===== config.mk =====
export PLATFORM = asap7
export DESIGN_NAME = arm_multicycle_ctrl
export DESIGN_NICKNAME = d
export VERILOG_FILES = /design/src/rtl/arm_multicycle_ctrl.sv
export SDC_FILE = /design/constraint.sdc
export NUM_CORES = 1
export LEC_CHECK = 0
export BUFFER_PORTS_ARGS = -buffer_cell BUFx2_ASAP7_75t_R
export CAP_MARGIN = 20
export CORE_ASPECT_RATIO = 1.5
export CORE_UTILIZATION = 55
export CORNER = TC
export DETAILED_ROUTE_END_ITERATION = 16
export GPL_TIMING_DRIVEN = 0
export PLACE_DENSITY = 0.93
export SLEW_MARGIN = 0
export SYNTH_ARGS = -nofsm -noshare
export SYNTH_HDL_FRONTEND = slang
export SYNTH_SLANG_ARGS = --single-unit

===== constraint.sdc =====
# times in ps, capacitances in fF
create_clock -name clk -period 400 [get_ports clk]
set_clock_uncertainty 5 [all_clocks]
set_input_delay 20 -clock clk [delete_from_list [all_inputs] [get_ports clk]]
set_output_delay 20 -clock clk [all_outputs]
set_load 2 [all_outputs]

===== src/rtl/arm_multicycle_ctrl.sv =====
// Multicycle control unit: instruction-sequencing FSM, condition-code evaluation,
// NZCV flag storage and condition-gated architectural write enables.
module arm_multicycle_ctrl #(
    parameter int STATE_W = 4
) (
    input  logic               clk,
    input  logic               rst_n,
    input  logic [3:0]         Cond,
    input  logic [1:0]         Op,
    input  logic [5:0]         Funct,
    input  logic [3:0]         Rd,
    input  logic [3:0]         ALUFlags,
    output logic               PCWrite,
    output logic               MemWrite,
    output logic               RegWrite,
    output logic               IRWrite,
    output logic               AdrSrc,
    output logic               ALUSrcA,
    output logic [1:0]         ALUSrcB,
    output logic [1:0]         ResultSrc,
    output logic [1:0]         ALUControl,
    output logic [1:0]         ImmSrc,
    output logic [1:0]         RegSrc,
    output logic [STATE_W-1:0] state
);

    typedef enum logic [STATE_W-1:0] {
        FETCH  = 4'd0, DECODE = 4'd1, MEMADR = 4'd2, MEMRD  = 4'd3, MEMWB  = 4'd4,
        MEMWR  = 4'd5, EXECR  = 4'd6, EXECI  = 4'd7, ALUWB  = 4'd8, BRANCH = 4'd9
    } state_t;

    typedef struct packed {
        logic       nextpc;
        logic       branch;
        logic       regw;
        logic       memw;
        logic       irwrite;
        logic       adrsrc;
        logic       alusrca;
        logic [1:0] alusrcb;
        logic [1:0] resultsrc;
        logic       aluop;
    } ctrl_t;

    state_t     st;
    ctrl_t      ctrl;
    logic [3:0] nzcv;
    logic       condex;
    logic       pcs;
    logic [3:0] cmd;

    assign cmd = Funct[4:1];

    function automatic state_t next_of(input state_t s, input logic [1:0] op, input logic [5:0] funct);
        case (s)
            FETCH:  next_of = DECODE;
            DECODE: case (op)
                        2'b00:   next_of = funct[5] ? EXECI : EXECR;
                        2'b01:   next_of = MEMADR;
                        2'b10:   next_of = BRANCH;
                        default: next_of = FETCH;
                    endcase
            MEMADR: next_of = funct[0] ? MEMRD : MEMWR;
            MEMRD:  next_of = MEMWB;
            EXECR:  next_of = ALUWB;
            EXECI:  next_of = ALUWB;
            default: next_of = FETCH;
        endcase
    endfunction

    function automatic ctrl_t decode_state(input state_t s);
        ctrl_t c;
        c = '0;
        case (s)
            FETCH:  begin c.irwrite = 1'b1; c.nextpc = 1'b1; c.alusrca = 1'b1;
                          c.alusrcb = 2'b10; c.resultsrc = 2'b10; end
            DECODE: begin c.alusrca = 1'b1; c.alusrcb = 2'b10; c.resultsrc = 2'b10; end
            MEMADR: c.alusrcb = 2'b01;
            MEMRD:  c.adrsrc = 1'b1;
            MEMWB:  begin c.resultsrc = 2'b01; c.regw = 1'b1; end
            MEMWR:  begin c.adrsrc = 1'b1; c.memw = 1'b1; end
            EXECR:  c.aluop = 1'b1;
            EXECI:  begin c.alusrcb = 2'b01; c.aluop = 1'b1; end
            ALUWB:  c.regw = 1'b1;
            BRANCH: begin c.alusrcb = 2'b01; c.resultsrc = 2'b10; c.branch = 1'b1; end
            default: c = '0;
        endcase
        return c;
    endfunction

    // Control fields are registered alongside the state so they leave flops glitch-free.
    always_ff @(posedge clk) begin
        // NOTE: sequential state uses non-blocking assignments so every flop samples pre-edge values.
        if (!rst_n) begin
            st   <= FETCH;
            ctrl <= decode_state(FETCH);
            nzcv <= 4'b0000;
        end else begin
            st   <= next_of(st, Op, Funct);
            ctrl <= decode_state(next_of(st, Op, Funct));
            if (st == ALUWB && Op == 2'b00 && Funct[0] && condex) begin
                nzcv[3:2] <= ALUFlags[3:2];
                if (cmd == 4'b0100 || cmd == 4'b0010)
                    nzcv[1:0] <= ALUFlags[1:0];
            end
        end
    end

    always_comb begin
        condex = 1'b0;
        case (Cond)
            4'b0000: condex = nzcv[2];
            4'b0001: condex = !nzcv[2];
            4'b0010: condex = nzcv[1];
            4'b0011: condex = !nzcv[1];
            4'b0100: condex = nzcv[3];
            4'b0101: condex = !nzcv[3];
            4'b0110: condex = nzcv[0];
            4'b0111: condex = !nzcv[0];
            4'b1000: condex = nzcv[1] & !nzcv[2];
            4'b1001: condex = !nzcv[1] | nzcv[2];
            4'b1010: condex = (nzcv[3] == nzcv[0]);
            4'b1011: condex = (nzcv[3] != nzcv[0]);
            4'b1100: condex = !nzcv[2] & (nzcv[3] == nzcv[0]);
            4'b1101: condex = nzcv[2] | (nzcv[3] != nzcv[0]);
            4'b1110: condex = 1'b1;
            default: condex = 1'b0;
        endcase
    end

    always_comb begin
        ALUControl = 2'b00;
        if (rst_n && ctrl.aluop) begin
            case (cmd)
                4'b0010: ALUControl = 2'b01;
                4'b0000: ALUControl = 2'b10;
                4'b1100: ALUControl = 2'b11;
                default: ALUControl = 2'b00;
            endcase
        end
    end

    // rst_n gates the outputs combinationally so an aborted instruction cannot write
    // during the cycle in which reset is first seen.
    assign pcs       = ctrl.branch | (ctrl.regw & (Rd == 4'd15));
    assign PCWrite   = rst_n & (ctrl.nextpc | (pcs & condex));
    assign RegWrite  = rst_n & ctrl.regw & condex & (Rd != 4'd15);
    assign MemWrite  = rst_n & ctrl.memw & condex;
    assign IRWrite   = rst_n & ctrl.irwrite;
    assign AdrSrc    = rst_n ? ctrl.adrsrc    : 1'b0;
    assign ALUSrcA   = rst_n ? ctrl.alusrca   : 1'b1;
    assign ALUSrcB   = rst_n ? ctrl.alusrcb   : 2'b10;
    assign ResultSrc = rst_n ? ctrl.resultsrc : 2'b10;
    assign ImmSrc    = Op;
    assign RegSrc    = {Op == 2'b01, Op == 2'b10};
    assign state     = st;

endmodule


==> impl_metrics.tcl, run 1 <==
set metrics [dict create \
    cts_buffer_depth 2 \
    start_util 0.569 \
    holdPathStages 3 \
    power_density_mw_per_mm2 5740 \
    worstSetupPathType "reg2out" \
    reg2reg_depth 6 \
    min_from "ALUFlags[0]" \
    dieArea_um2 55.4 \
    dpl.hpwl_um 285 \
    io_pins 42 \
    grt_max_degree 11 \
    cts_sinks 18 \
    nNetsFinal 209 \
    m4_length_um 23 \
    cp_max_fo 7 \
    worstSkewPairLatency_ps 45 \
    numCtsBuffers 3 \
    wire_per_inst_um 1.41 \
    antenna_left 0 \
    slew_headroom 0.749 \
    final_util 0.743 \
    wl_m2_um 104 \
    drc_errors 0 \
    p_seq_frac 0.489 \
    p_leak_nw 18.1 \
    report.final.slew_viol_count 0 \
    netlist.top_cell.by_area "DFFHQNx1" \
    timing.rr.start "nzcv[0]$_SDFFE_PN0P_" \
    antenna_cells 0 \
    cts_tree "done" \
    wl_m3_um 186 \
    row_count 24 \
    pwr-share-clk 0.235 \
    coreArea_um2 28.3 \
    syn_inst 138 \
    setup_viol 0 \
    r2r_slack_ps 121 \
    htree_levels 1 \
    drt-initial-drc-count 6 \
    io_buffers 40 \
    stdcell_count 234 \
    syn-num-nets 160 \
    drt-total-wl_um 330 \
    power_frac_comb 0.276 \
    track_usage 0.0752 \
    clockRootBuffer "BUFx2" \
    final-hold-violation-count 0 \
    cap_violations 0 \
    ys_seq_area_frac 0.325 \
    post_cts_resized 0 \
    power_mw 0.121 \
    grt_pass1_vias 1383 \
    layout_common_cells "52 x BUFx2, 24 x INVx1, 18 x DFFHQNx1, 13 x AND2x2, 11 x NAND2x1" \
    crit_required_ps 375 \
    synth.distinct_cells 27 \
    synth_top_area_frac 0.325 \
    max_clock_freq_mhz 2690 \
    die_x_um 6.42 \
    hold_path.class "in2reg" \
    critPathCaptureType "output pin" \
    min_period_ps 372 \
    synth.cell_area_um2 16.1 \
    place_congestion 0.558 \
    worstReg2RegEnd "nzcv[3]$_SDFFE_PN0P_" \
    dp.cells 226 \
    tightest_slew_ps 80.4 \
    via_count 1327 \
    mostFrequentLayoutCell "BUFx2" \
    die_height_um 8.63 \
    grt_pass1_wl_um 544 \
    ir_drop_v 0.00199 \
    firstDrtPassIters 2 \
    ys_ff_latch 18 \
    critPathArrivalTime_ps 347 \
    syn_to_final_growth_pct 30.7 \
    status "completed" \
    rsz0062_at_grt "false" \
    layout-drive-gt1-share 0.468 \
    period_share 0.930 \
    p_int_mw 0.0856 \
    synth_warnings 1 \
    final.setup.tns_ps 0 \
    grt_overflow_total 0 \
    vias_per_cell 5.67 \
    synth_area_leaders "DFFHQNx1 33%, AND2x2 7.1%, INVx1 6.5%" \
    min_to "nzcv[0]$_SDFFE_PN0P_" \
    start_kind "register" \
    path_clk_slew_ps 32 \
    p_sw_frac 0.291 \
    p_switching_mw 0.0352 \
    syn_area_per_cell_um2 0.117 \
]
==> logic make-up (layout without fill, tap and decap cells) <==
| logic type | count (synthesis) | count (layout) | share of synthesized area |
|---|---|---|---|
| compound gates | 30 | 30 | 0.221 |
| xor+xnor | 3 | 3 | 0.0307 |
| buf+inv | 30 | 78 | 0.0931 |
| flops | 18 | 18 | 0.325 |
| simple gates | 57 | 57 | 0.330 |
==> worst max path at each step <==
| stage | startpoint | endpoint | slack (ps) | cells after the start |
|---|---|---|---|---|
| after floorplan | nzcv[0]$_SDFFE_PN0P_ | RegWrite | 116 | 6 |
| after global placement | nzcv[0]$_SDFFE_PN0P_ | RegWrite | 89 | 7 |
| final | nzcv[0]$_SDFFE_PN0P_ | RegWrite | 28 | 7 |
| after CTS | nzcv[0]$_SDFFE_PN0P_ | RegWrite | 29 | 7 |
| after detailed placement | nzcv[0]$_SDFFE_PN0P_ | RegWrite | 84 | 7 |
| after global routing | nzcv[0]$_SDFFE_PN0P_ | RegWrite | 15 | 7 |
==> sequential cells by signal, summed over array words and instances, names as in the netlist <==
signal	count
state	4
ctrl	10
nzcv	4
==> routing by layer <==
metal  vias to the layer above  GRT usage  part of all wire
M7                           -          0                 0
M6                           0          0                 0
M3                          68      0.180              0.56
M4                          21     0.0249             0.070
M1                         562          -                 -
M5                           0     0.0348             0.045
M2                         676      0.119              0.32
==> area by class of cell <==
cell class	instances	area, um2
Tap cell	48	1.40
Sequential cell	18	5.25
Clock buffer	4	0.335
Fill cell	157	7.28
Multi-Input combinational cell	90	9.37
Inverter	24	1.05
Buffer	6	0.452
Timing Repair Buffer	44	3.21
==> worst max-delay path: stages, from the launching register on <==
cell and delay (ps):
DFFHQNx1 71, XNOR2x1 34, OR3x1 32, OA211x2 37
OAI21x1 32, OA211x2 37, AND4x2 35, BUFx2 22
==> synthesized netlist by cell type <==
| cell | number |
|---|---|
| INVx1 | 24 |
| DFFHQNx1 | 18 |
| AND2x2 | 13 |
| NAND2x1 | 11 |
| AND3x1 | 10 |
| OA211x2 | 9 |
| AO21x1 | 8 |
| NOR2x1 | 8 |
| AND4x1 | 5 |
| BUFx2 | 5 |
| OAI21x1 | 4 |
| AND5x1 | 3 |
| OA21x2 | 3 |
| AND4x2 | 2 |
| AOI211x1 | 2 |
| XOR2x2 | 2 |
| AO21x2 | 1 |
| AO22x1 | 1 |
| AO31x2 | 1 |
| BUFx3 | 1 |
| NOR3x1 | 1 |
| OA31x2 | 1 |
| OR2x2 | 1 |
| OR3x1 | 1 |
| OR4x1 | 1 |
| OR5x1 | 1 |
| XNOR2x1 | 1 |
==> power by group through the flow <==
stage	registers (mW)	clock network (mW)	logic (mW)
floorplan	0.0612	0	0.0222
global placement	0.0613	0	0.0319
detailed placement	0.0614	0	0.0325
CTS	0.0591	0.0284	0.0331
global route	0.0593	0.0305	0.0347
finish	0.0591	0.0284	0.0333
==> stage by stage <==
| stage | setup WS, ps | cell area (um2) | hold WS, ps |
|---|---|---|---|
| after floorplan | 116 | 16.1 | 24.1 |
| after global placement | 88.8 | 20.4 | 42.8 |
| after detailed placement | 83.9 | 20.4 | 43.1 |
| after CTS | 28.9 | 21.0 | 0.164 |
| after global routing | 14.9 | 21.1 | 1.23 |
| final | 27.9 | 21.1 | 3.84 |
==> timing repair <==
item,CTS,global route
endpoints found under the hold margin,3,1
hold buffers,3,1
setup buffers,0,0
No activity file was read; power rests on OpenSTA's default activity.
==> inputs of run 2 (changes only) <==
Settings changed: CORE_UTILIZATION 55 to 46, PLACE_DENSITY 0.93 to 0.85.
Clock period 400 ps to 310 ps, I/O delays scaled along.
==> run 2 against run 1 <==
Effect of this change:
- the flow now finishes with violations (setup timing)
- sequential share of layout area is 0.72 points lower
- first-iteration DRC count grew to 3.8 times the previous value
- setup slack got worse by 47 ps
- hold slack got worse by 2.1 ps
- sequential power is 29% higher
- register-to-register slack got worse by 92 ps
- combinational power grew 35%
- non-clock buffer count is 5 higher
- count of clock-buffer cells in the layout unchanged
==> impl_metrics.tcl, run 2 (synthesized netlist as in run 1, its figures left out) <==
set metrics [dict create \
    clockRootBuffer "BUFx2" \
    cts_sinks 18 \
    grt_max_degree 11 \
    track_usage 0.0676 \
    syn_to_final_growth_pct 34.5 \
    top_register "ctrl" \
    period_share 1.06 \
    dpl_cell_area_um2 20.6 \
    rsz0062_at_grt "true" \
    cts_buffer_depth 2 \
    largest_reg_flops 10 \
    dieArea_um2 63.2 \
    place_congestion 0.540 \
    grt_pass1_wl_um 552 \
    critPathCaptureType "output pin" \
    stdcell_area_um2 21.7 \
    htree_levels 1 \
    io_buffers 40 \
    slew_headroom 0.739 \
    layout_setup_ws_ps -19.0 \
    hold-worst-slack_ps 1.74 \
    layout-drive-gt1-share 0.482 \
    die_height_um 9.25 \
    cts_tree "done" \
    critPathArrivalTime_ps 309 \
    vias_per_cell 5.53 \
    antenna_cells 0 \
    io_pins 42 \
    nNetsFinal 214 \
    cp_max_fo 3 \
    mostFrequentLayoutCell "BUFx2" \
    drt-total-wl_um 328 \
    ir_drop_v 0.00322 \
    firstDrtPassIters 4 \
    power_density_mw_per_mm2 7290 \
    grt_pass1_vias 1417 \
    r2r_slack_ps 29 \
    coreArea_um2 33.7 \
    via_count 1345 \
    setup_viol 3 \
    worstSkewPairLatency_ps 45 \
    num-fill-cells 185 \
    report.final.slew_viol_count 0 \
    dp.cells 230 \
    antenna_left 0 \
    row_count 26 \
    stdcell_count 243 \
    dpl.hpwl_um 286 \
    status "finished with violations" \
    max_clock_freq_mhz 3040 \
    tightest_slew_ps 83.4 \
    layout_common_cells "51 x BUFx2, 24 x INVx1, 18 x DFFHQNx1, 13 x AND2x2, 11 x NAND2x1" \
    path_clk_slew_ps 31 \
    cap_violations 0 \
    die_x_um 6.83 \
    p_leak_nw 19.1 \
    drt-initial-drc-count 23 \
    violations "setup timing" \
    crit_required_ps 290 \
    drc_errors 0 \
    worstSetupPathType "reg2out" \
    numCtsBuffers 3 \
    start_util 0.478 \
    grt_overflow_total 0 \
    final-hold-violation-count 0 \
    wire_per_inst_um 1.35 \
    min_period_ps 329 \
    hold_path.class "in2reg" \
    start_kind "register" \
]
[run 2: changes by cell type in the layout (fill, tap and decap cells not counted)]
cell	change
BUFx2	-1
BUFx3	+5
BUFx6f	+1
[run 2: through the flow]
step                worst slack, ps   util  total power, mW  setup TNS (ps)
finish                        -19.0  0.643            0.158           -50.9
global route                  -26.6  0.643            0.162           -72.1
CTS                           -18.4  0.639            0.157           -48.6
detailed placement             1.02  0.609            0.121               0
global placement               4.29  0.609            0.120               0
floorplan                      30.0      -            0.108               0
[run 2: what timing repair did]
action	4_1_cts	5_1_grt
resized for setup	3	1
setup endpoints to repair	3	3
pin swaps	7	0
setup buffers	2	1
hold buffers	6	0
endpoints found under the hold margin	7	0
[run 2: routing by layer]
layer,part of all wire,vias to the layer above,wire [um],global-route usage
M1,-,571,-,-
M2,0.28,691,93,0.105
M3,0.55,62,179,0.155
M4,0.11,21,37,0.0330
M5,0.052,0,17,0.0299
M6,0,0,0,0
M7,0,-,0,0
[run 2: worst paths after layout]
| check | startpoint | depth (start not counted) | end |
|---|---|---|---|
| setup / recovery | nzcv[0]$_SDFFE_PN0P_ | 7 | PCWrite |
| hold / removal | Funct[0] | 4 | ctrl[8]$_SDFF_PN0_ |
| setup reg to reg | nzcv[0]$_SDFFE_PN0P_ | 8 | nzcv[3]$_SDFFE_PN0P_ |
| hold reg to reg | state[3]$_SDFF_PN0_ | 1 | ctrl[9]$_SDFF_PN0_ |
[run 2: where the power goes]
group	switching (mW)	internal (mW)
Clock	0.0210	0.0159
Sequential	0.00253	0.0737
Combinational	0.0224	0.0225
Total	0.0460	0.112
[run 2: worst max-delay path: stages (launching register included)]
cell	delay (ps)
DFFHQNx1	64
XNOR2x1	30
AND4x2	41
OA211x2	29
OAI21x1	12
OA211x2	42
AO21x2	27
BUFx6f	17
[run 2: cell type report]
class                      instances  area (um2)  area share
multi-input combinational         90        9.37       0.432
sequential                        18        5.25       0.242
timing repair buffer              49        3.72       0.171
tap                               52        1.52      0.0699
inverter                          24        1.05      0.0484
buffer                             6       0.452      0.0208
clock buffer                       4       0.335      0.0155
